File: config.mk
export PLATFORM = ihp-sg13g2
export DESIGN_NAME = ex_operand_muldiv_flat
export DESIGN_NICKNAME = d
export VERILOG_FILES = /design/src/rtl/ex_operand_muldiv_if.sv /design/src/rtl/ex_operand_muldiv.sv /design/src/flat_wrapper.sv
export SDC_FILE = /design/constraint.sdc
export NUM_CORES = 2
export LEC_CHECK = 0
export ABC_AREA = 1
export BUFFER_PORTS_ARGS = -buffer_cell sg13g2_buf_2
export CORE_MARGIN = 20
export CORE_UTILIZATION = 50
export CTS_CLUSTER_DIAMETER = 120
export DETAILED_ROUTE_END_ITERATION = 10
export PLACE_DENSITY = 0.7
export SLEW_MARGIN = 10
export SYNTH_ARGS = -nofsm -noshare
export SYNTH_HDL_FRONTEND = slang
export SYNTH_SLANG_ARGS = --single-unit
File: constraint.sdc
create_clock -name clk -period 11.5 [get_ports clk]
set_clock_uncertainty 0.1 [all_clocks]
set_input_delay 2.3 -clock clk [delete_from_list [all_inputs] [get_ports clk]]
set_output_delay 2.3 -clock clk [all_outputs]
set_load 0.005 [all_outputs]
File: src/rtl/ex_operand_muldiv_if.sv
// Execute-stage operand/mul-div bundle between ID/EX, the ALU and the HI/LO unit.
// master drives instruction fields; slave (ex_operand_muldiv) returns operands and status.
interface ex_operand_muldiv_if #(
  parameter int XLEN     = 32,
  parameter int FWD_SRCS = 2,
  parameter int SHW      = $clog2(XLEN),
  parameter int SELW     = $clog2(FWD_SRCS + 1)
);
  logic                     in_valid;
  logic                     flush;
  logic [XLEN-1:0]          reg_a;
  logic [XLEN-1:0]          reg_b;
  logic [FWD_SRCS*XLEN-1:0] fwd_data;
  logic [SELW-1:0]          fwd_sel_a;
  logic [SELW-1:0]          fwd_sel_b;
  logic                     alu_src1;
  logic                     alu_src2;
  logic [SHW-1:0]           shamt;
  logic [XLEN-1:0]          imm;
  logic [3:0]               md_op;
  logic [XLEN-1:0]          opnd_a;
  logic [XLEN-1:0]          opnd_b;
  logic [XLEN-1:0]          store_data;
  logic [XLEN-1:0]          md_result;
  logic                     md_busy;
  logic                     stall;

  modport master (
    output in_valid, flush, reg_a, reg_b, fwd_data, fwd_sel_a, fwd_sel_b,
           alu_src1, alu_src2, shamt, imm, md_op,
    input  opnd_a, opnd_b, store_data, md_result, md_busy, stall
  );

  modport slave (
    input  in_valid, flush, reg_a, reg_b, fwd_data, fwd_sel_a, fwd_sel_b,
           alu_src1, alu_src2, shamt, imm, md_op,
    output opnd_a, opnd_b, store_data, md_result, md_busy, stall
  );
endinterface

File: src/rtl/ex_operand_muldiv.sv
// Execute-stage operand forwarding plus iterative multiply/divide with HI/LO registers.
// Define MD_MTHILO_EN to enable MTHI/MTLO (md_op 7/8); otherwise those codes are NONE.
module ex_operand_muldiv #(
  parameter int XLEN     = 32,
  parameter int FWD_SRCS = 2,
  parameter int MUL_LAT  = 4,
  parameter int SHW      = $clog2(XLEN)
) (
  input logic               clk,
  input logic               reset,
  ex_operand_muldiv_if.slave bus
);
  localparam int SELW   = $clog2(FWD_SRCS + 1);
  localparam int CNTMAX = (MUL_LAT > XLEN) ? MUL_LAT : XLEN;
  localparam int CW     = $clog2(CNTMAX + 1);

  localparam logic [1:0] ST_IDLE = 2'd0;
  localparam logic [1:0] ST_MUL  = 2'd1;
  localparam logic [1:0] ST_DIV  = 2'd2;

  logic [XLEN-1:0] fa, fb;

  always_comb begin
    fa = '0;
    fb = '0;
    if (bus.fwd_sel_a == '0) fa = bus.reg_a;
    if (bus.fwd_sel_b == '0) fb = bus.reg_b;
    for (int k = 0; k < FWD_SRCS; k++) begin
      if (bus.fwd_sel_a == SELW'(k + 1)) fa = bus.fwd_data[k*XLEN +: XLEN];
      if (bus.fwd_sel_b == SELW'(k + 1)) fb = bus.fwd_data[k*XLEN +: XLEN];
    end
  end

  assign bus.opnd_a     = bus.alu_src1 ? XLEN'(bus.shamt) : fa;
  assign bus.opnd_b     = bus.alu_src2 ? bus.imm : fb;
  assign bus.store_data = fb;

  logic is_mul, is_div, is_mfhi, is_mflo, is_mthi, is_mtlo, op_signed, md_class;

  always_comb begin
    is_mul    = 1'b0;
    is_div    = 1'b0;
    is_mfhi   = 1'b0;
    is_mflo   = 1'b0;
    is_mthi   = 1'b0;
    is_mtlo   = 1'b0;
    op_signed = 1'b0;
    case (bus.md_op)
      4'd1:    begin is_mul = 1'b1; op_signed = 1'b1; end
      4'd2:    is_mul = 1'b1;
      4'd3:    begin is_div = 1'b1; op_signed = 1'b1; end
      4'd4:    is_div = 1'b1;
      4'd5:    is_mfhi = 1'b1;
      4'd6:    is_mflo = 1'b1;
`ifdef MD_MTHILO_EN
      4'd7:    is_mthi = 1'b1;
      4'd8:    is_mtlo = 1'b1;
`endif
      default: ;
    endcase
    md_class = is_mul | is_div | is_mfhi | is_mflo | is_mthi | is_mtlo;
  end

  logic [1:0]      state_q, state_d;
  logic [CW-1:0]   cnt_q, cnt_d;
  logic [XLEN-1:0] hi_q, hi_d, lo_q, lo_d;
  // a_q: multiplicand, or dividend/quotient shift register while dividing.
  logic [XLEN-1:0] a_q, a_d, b_q, b_d, rem_q, rem_d;
  logic            sgn_q, sgn_d, neg_q_q, neg_q_d, neg_r_q, neg_r_d;

  logic busy, issue, accept;
  assign busy      = (state_q != ST_IDLE);
  assign bus.stall = bus.in_valid & busy & md_class;
  assign issue     = bus.in_valid & ~bus.stall & ~bus.flush;
  assign accept    = issue & (is_mul | is_div);
  assign bus.md_busy = busy;

  assign bus.md_result = (bus.in_valid & ~bus.stall & is_mfhi) ? hi_q :
                         (bus.in_valid & ~bus.stall & is_mflo) ? lo_q : '0;

  logic [2*XLEN-1:0] ext_a, ext_b, prod;
  always_comb begin
    ext_a = sgn_q ? {{XLEN{a_q[XLEN-1]}}, a_q} : {{XLEN{1'b0}}, a_q};
    ext_b = sgn_q ? {{XLEN{b_q[XLEN-1]}}, b_q} : {{XLEN{1'b0}}, b_q};
    prod  = ext_a * ext_b;
  end

  // Restoring divide step on magnitudes: shift in next dividend bit, trial-subtract.
  logic [XLEN:0]   diff;
  logic            q_bit;
  logic [XLEN-1:0] rem_nx, quo_nx, rem_fix, quo_fix;
  always_comb begin
    diff    = {rem_q, a_q[XLEN-1]} - {1'b0, b_q};
    q_bit   = ~diff[XLEN];
    rem_nx  = q_bit ? diff[XLEN-1:0] : {rem_q[XLEN-2:0], a_q[XLEN-1]};
    quo_nx  = {a_q[XLEN-2:0], q_bit};
    quo_fix = neg_q_q ? -quo_nx : quo_nx;
    rem_fix = neg_r_q ? -rem_nx : rem_nx;
  end

  logic            a_neg, b_neg;
  logic [XLEN-1:0] a_mag, b_mag;
  always_comb begin
    a_neg = op_signed & fa[XLEN-1];
    b_neg = op_signed & fb[XLEN-1];
    a_mag = a_neg ? -fa : fa;
    b_mag = b_neg ? -fb : fb;
  end

  always_comb begin
    state_d = state_q;
    cnt_d   = cnt_q;
    hi_d    = hi_q;
    lo_d    = lo_q;
    a_d     = a_q;
    b_d     = b_q;
    rem_d   = rem_q;
    sgn_d   = sgn_q;
    neg_q_d = neg_q_q;
    neg_r_d = neg_r_q;
    if (busy) begin
      // Flush beats a same-cycle finish: HI/LO stay untouched.
      if (bus.flush) begin
        state_d = ST_IDLE;
      end else begin
        if (state_q == ST_DIV) begin
          a_d   = quo_nx;
          rem_d = rem_nx;
        end
        if (cnt_q == '0) begin
          state_d = ST_IDLE;
          if (state_q == ST_MUL) begin
            {hi_d, lo_d} = prod;
          end else begin
            hi_d = rem_fix;
            lo_d = quo_fix;
          end
        end else begin
          cnt_d = cnt_q - 1'b1;
        end
      end
    end else if (accept) begin
      if (is_mul) begin
        state_d = ST_MUL;
        cnt_d   = CW'(MUL_LAT - 1);
        a_d     = fa;
        b_d     = fb;
        sgn_d   = op_signed;
      end else begin
        state_d = ST_DIV;
        cnt_d   = CW'(XLEN - 1);
        a_d     = a_mag;
        b_d     = b_mag;
        rem_d   = '0;
        // Divide by zero keeps the all-ones magnitude quotient un-negated.
        neg_q_d = (a_neg ^ b_neg) & (fb != '0);
        neg_r_d = a_neg;
      end
    end
    if (issue & is_mthi) hi_d = fa;
    if (issue & is_mtlo) lo_d = fa;
  end

  always_ff @(posedge clk) begin
    if (reset) begin
      state_q <= ST_IDLE;
      cnt_q   <= '0;
      hi_q    <= '0;
      lo_q    <= '0;
      a_q     <= '0;
      b_q     <= '0;
      rem_q   <= '0;
      sgn_q   <= 1'b0;
      neg_q_q <= 1'b0;
      neg_r_q <= 1'b0;
    end else begin
      state_q <= state_d;
      cnt_q   <= cnt_d;
      hi_q    <= hi_d;
      lo_q    <= lo_d;
      a_q     <= a_d;
      b_q     <= b_d;
      rem_q   <= rem_d;
      sgn_q   <= sgn_d;
      neg_q_q <= neg_q_d;
      neg_r_q <= neg_r_d;
    end
  end
endmodule

File: src/flat_wrapper.sv
// flat-port wrapper written by rule: the top's interface ports become plain ports
module ex_operand_muldiv_flat 
#(
  parameter int XLEN     = 32,
  parameter int FWD_SRCS = 2,
  parameter int MUL_LAT  = 4,
  parameter int SHW      = $clog2(XLEN)
)
  (clk, reset, bus_in_valid, bus_flush, bus_reg_a, bus_reg_b, bus_fwd_data, bus_fwd_sel_a, bus_fwd_sel_b, bus_alu_src1, bus_alu_src2, bus_shamt, bus_imm, bus_md_op, bus_opnd_a, bus_opnd_b, bus_store_data, bus_md_result, bus_md_busy, bus_stall);
  ex_operand_muldiv_if #(.XLEN(XLEN), .FWD_SRCS(FWD_SRCS), .SHW(SHW)) bus_i ();
  input logic clk;
  input logic reset;
  input wire logic [$bits(bus_i.in_valid)-1:0] bus_in_valid;
  input wire logic [$bits(bus_i.flush)-1:0] bus_flush;
  input wire logic [$bits(bus_i.reg_a)-1:0] bus_reg_a;
  input wire logic [$bits(bus_i.reg_b)-1:0] bus_reg_b;
  input wire logic [$bits(bus_i.fwd_data)-1:0] bus_fwd_data;
  input wire logic [$bits(bus_i.fwd_sel_a)-1:0] bus_fwd_sel_a;
  input wire logic [$bits(bus_i.fwd_sel_b)-1:0] bus_fwd_sel_b;
  input wire logic [$bits(bus_i.alu_src1)-1:0] bus_alu_src1;
  input wire logic [$bits(bus_i.alu_src2)-1:0] bus_alu_src2;
  input wire logic [$bits(bus_i.shamt)-1:0] bus_shamt;
  input wire logic [$bits(bus_i.imm)-1:0] bus_imm;
  input wire logic [$bits(bus_i.md_op)-1:0] bus_md_op;
  output wire logic [$bits(bus_i.opnd_a)-1:0] bus_opnd_a;
  output wire logic [$bits(bus_i.opnd_b)-1:0] bus_opnd_b;
  output wire logic [$bits(bus_i.store_data)-1:0] bus_store_data;
  output wire logic [$bits(bus_i.md_result)-1:0] bus_md_result;
  output wire logic [$bits(bus_i.md_busy)-1:0] bus_md_busy;
  output wire logic [$bits(bus_i.stall)-1:0] bus_stall;
  assign bus_i.in_valid = bus_in_valid;
  assign bus_i.flush = bus_flush;
  assign bus_i.reg_a = bus_reg_a;
  assign bus_i.reg_b = bus_reg_b;
  assign bus_i.fwd_data = bus_fwd_data;
  assign bus_i.fwd_sel_a = bus_fwd_sel_a;
  assign bus_i.fwd_sel_b = bus_fwd_sel_b;
  assign bus_i.alu_src1 = bus_alu_src1;
  assign bus_i.alu_src2 = bus_alu_src2;
  assign bus_i.shamt = bus_shamt;
  assign bus_i.imm = bus_imm;
  assign bus_i.md_op = bus_md_op;
  assign bus_opnd_a = bus_i.opnd_a;
  assign bus_opnd_b = bus_i.opnd_b;
  assign bus_store_data = bus_i.store_data;
  assign bus_md_result = bus_i.md_result;
  assign bus_md_busy = bus_i.md_busy;
  assign bus_stall = bus_i.stall;
  ex_operand_muldiv #(.XLEN(XLEN), .FWD_SRCS(FWD_SRCS), .MUL_LAT(MUL_LAT), .SHW(SHW)) u_core (.clk(clk), .reset(reset), .bus(bus_i));
endmodule
==> key figures <==
Clock network
  • Clk root buf: buf_16
  • CTS max path bufs: 3
  • CTS buffer count: 49
  • Clock latency on the worst-skew pair: 0.34 ns
  • Clk sinks: 171
  • Post-CTS sizing: 0
  • CTS tree: built
  • Clock-pin slew on the worst setup and hold paths: 0.02 ns
  • Post-CTS Setup Bufs: 0
  • Depth of the CTS H-tree: 5
  • Hold-fix buffers, CTS: 0

Global routing
  • Initial antenna violation count: 0
  • All-layer global routing usage: 14.5%
  • First-pass GRT wire length: 501 mm
  • Largest net degree at the start of global routing: 17
  • Vias in the first global route: 71000
  • Overflow after GRT: 0

Yosys
  • Most used DFF post-synth: dfrbpq_1
  • Syn Area/Cell: 10.4 um2
  • Synthesized area: 126000 um2
  • Post-Syn Instances: 12100
  • Count leader, synth: nand2_1
  • Synth top area cells: xor2_1 16%, xnor2_1 15%, nand2_1 12%
  • Ys Warns: 1
  • Commonest cells post-synth: 2029 x nand2_1, 1392 x xor2_1, 1322 x inv_1
  • Cell variety after synth: 39
  • Post-synth top area cell: xor2_1
  • Sequential-to-total area share from yosys stat: 6.67%
  • Flops & latches, synth: 171
  • Synth top area share: 16.1%

Pwr
  • Switching share of power: 33.3%
  • Comb power frac: 31.8%
  • Static Leakage: 7960 nW
  • Clock power frac: 34.3%
  • PwrDens: 20.6 nW/um2
  • Flop pwr share: 33.9%
  • Psw: 0.870 mW
  • Total power: 2.61 mW
  • Pint: 1.74 mW
  • Peak VDD IR: 0.00331 V

Setup path
  • Worst Path Max Fanout: 7
  • Worst Path Required: 11.61 ns
  • Worst setup EP type: flip-flop
  • Critical Path AT: 7.54 ns
  • Critical path class: reg -> reg
  • R2R setup slack: 4.07 ns
  • R2R Path Start: u_core.sgn_q$_SDFFE_PP0P_
  • Worst path most repeated cell: nand2_2
  • R2r worst-path depth: 51
  • Reg2reg end: u_core.hi_q[31]$_SDFFE_PP0P_
  • CP Launch Type: flip-flop
  • Max incr delay on CP: 0.50 ns
  • Slowest CP cell: nor2_1

Timing
  • Unrepaired setup endpoints after global routing: no
  • Post-layout min period: 7.43 ns
  • Period utilization: 64.6%
  • Setup tns final: 0 ns
  • Max frequency: 135 MHz
  • Worst hold slack: 0.177 ns
  • Slew Viols, Final: 0
  • Slew @ Worst Pin: 1.10 ns
  • Max-fanout violation count: 1
  • Endpoints failing setup: 0
  • Rel. slew slack: 56.1%
  • Final hold vios: 0

Worst hold path
  • Hold Startpoint: u_core.cnt_q[5]$_SDFFE_PP0P_
  • Hold depth: 2
  • Hold crit path type: reg -> reg
  • Hold Crit Endpoint: u_core.cnt_q[5]$_SDFFE_PP0P_

Status
  • Status: finished with violations
  • Failing checks: max-fanout violations

Finish
  • Area growth syn-to-layout: 0.961%
  • # fillers: 15700
  • Share of cells above drive strength 1: 6.12%
  • Final nets: 12600
  • Fin util: 51.1%

Die
  • Chip Width: 541 um
  • Die ar.: 293000 um2
  • TAP cells: 0
  • Core area: 248000 um2
  • Initial core utilization: 50.6%
  • Row Count: 131
  • Die height: 541 um
  • IO Count: 309

Routing
  • Vias/cell: 6.11
  • WL/cell: 27.5 um
  • Initial DRC count: 5244
  • DRT Pass-1 Iters: 5
  • DR WL Metal3: 165 mm
  • DRC: 0
  • Routed Antenna Nets: 0
  • Metal4 wire length: 29.9 mm
  • DRT Wirelength: 342 mm
  • Metal2 WL: 142 mm
  • Via Count: 76000

Placed design
  • Post-DP HPWL: 304 mm
  • I/O Buffers: 308
  • Routability cong.: 0.668

Job
  • Max_cap viols: 0
state kept, by name, indices dropped and copies added, names as in the netlist, 2 cells and up:
signal and count:
u_core.lo_q 32, u_core.state_q 2, u_core.rem_q 32, u_core.b_q 32
u_core.cnt_q 6, u_core.a_q 32, u_core.hi_q 32
metrics by stage:
| stage | cell area (um2) | worst slack, ns | instances |
|---|---|---|---|
| global placement | 124000 | 4.48 | 12400 |
| detailed placement | 124000 | 4.29 | 12400 |
| global route | 127000 | 3.75 | 12400 |
| finish | 127000 | 4.07 | 12400 |
| CTS | 127000 | 4.30 | 12400 |
| floorplan | 127000 | 5.85 | 12200 |
cells in the final DEF (no fill, tap or decap), drive strengths merged, types with 102 or more instances in the layout:
master / count
nor2: 1252
a21oi: 1115
a21o: 307
nor2b: 323
xor2: 1392
dfrbpq: 171
o21ai: 610
a22oi: 102
tiehi: 171
xnor2: 1295
buf: 885
inv: 1400
nand2b: 302
nand2: 2247
nand3: 312
and2: 335
cell families after synthesis:
| group | count (synthesis) | share of synthesized area, % |
|---|---|---|
| other | 1 | 0.00578 |
| multiplexers | 2 | 0.0289 |
| AO/OA/AOI/OAI | 2201 | 17.4 |
| buffers and inverters | 2071 | 13.3 |
| flip-flops | 171 | 6.67 |
| XOR/XNOR | 2687 | 31.1 |
| AND/OR/NAND/NOR | 4919 | 31.6 |
final cells by class:
cell class / count / area, um2 / share of cell area (%)
tie cells: 171 / 1240 / 0.979
multi-input cells: 9809 / 100000 / 79.3
diodes: 1 / 5.44 / 0.00430
inverters: 1389 / 7740 / 6.11
flip-flops and latches: 171 / 8380 / 6.61
clock buffers: 49 / 2220 / 1.75
repair buffers: 836 / 6630 / 5.23
clock inverters: 11 / 59.9 / 0.0472
power by group through the flow:
stage,clock network (mW),registers (mW),logic (mW)
after global placement,0,0.893,0.793
after global routing,0.923,0.890,0.900
final,0.898,0.887,0.831
after detailed placement,0,0.893,0.807
after CTS,0.895,0.887,0.811
after floorplan,0,0.869,0.621
routing by layer:
metal | track usage (%) | part of all wire (%)
Metal4 | 1.25 | 8.7
Metal3 | 25.8 | 48
Metal5 | 0.647 | 1.6
Metal2 | 30.8 | 42
critical path: cells and delay by family (launching register included):
family | cells | cell delay, ns
AOI/OAI and AO/OA | 5 | 1.25
xor gates and xnor gates | 9 | 1.76
buffers and inverters | 4 | 0.51
DFF | 1 | 0.39
and+or+nand+nor | 33 | 3.29
worst max path at each step:
| stage | startpoint | endpoint | slack, ns |
|---|---|---|---|
| final | u_core.sgn_q$_SDFFE_PP0P_ | u_core.hi_q[31]$_SDFFE_PP0P_ | 4.07 |
| after global routing | u_core.sgn_q$_SDFFE_PP0P_ | u_core.hi_q[31]$_SDFFE_PP0P_ | 3.75 |
| after CTS | u_core.sgn_q$_SDFFE_PP0P_ | u_core.hi_q[31]$_SDFFE_PP0P_ | 4.30 |
| after detailed placement | u_core.sgn_q$_SDFFE_PP0P_ | u_core.hi_q[31]$_SDFFE_PP0P_ | 4.29 |
| after global placement | bus_md_op[0] | bus_md_result[27] | 4.48 |
| after floorplan | bus_fwd_sel_b[1] | bus_opnd_b[31] | 5.85 |
Note: power is estimated with default switching activity, not from simulation.
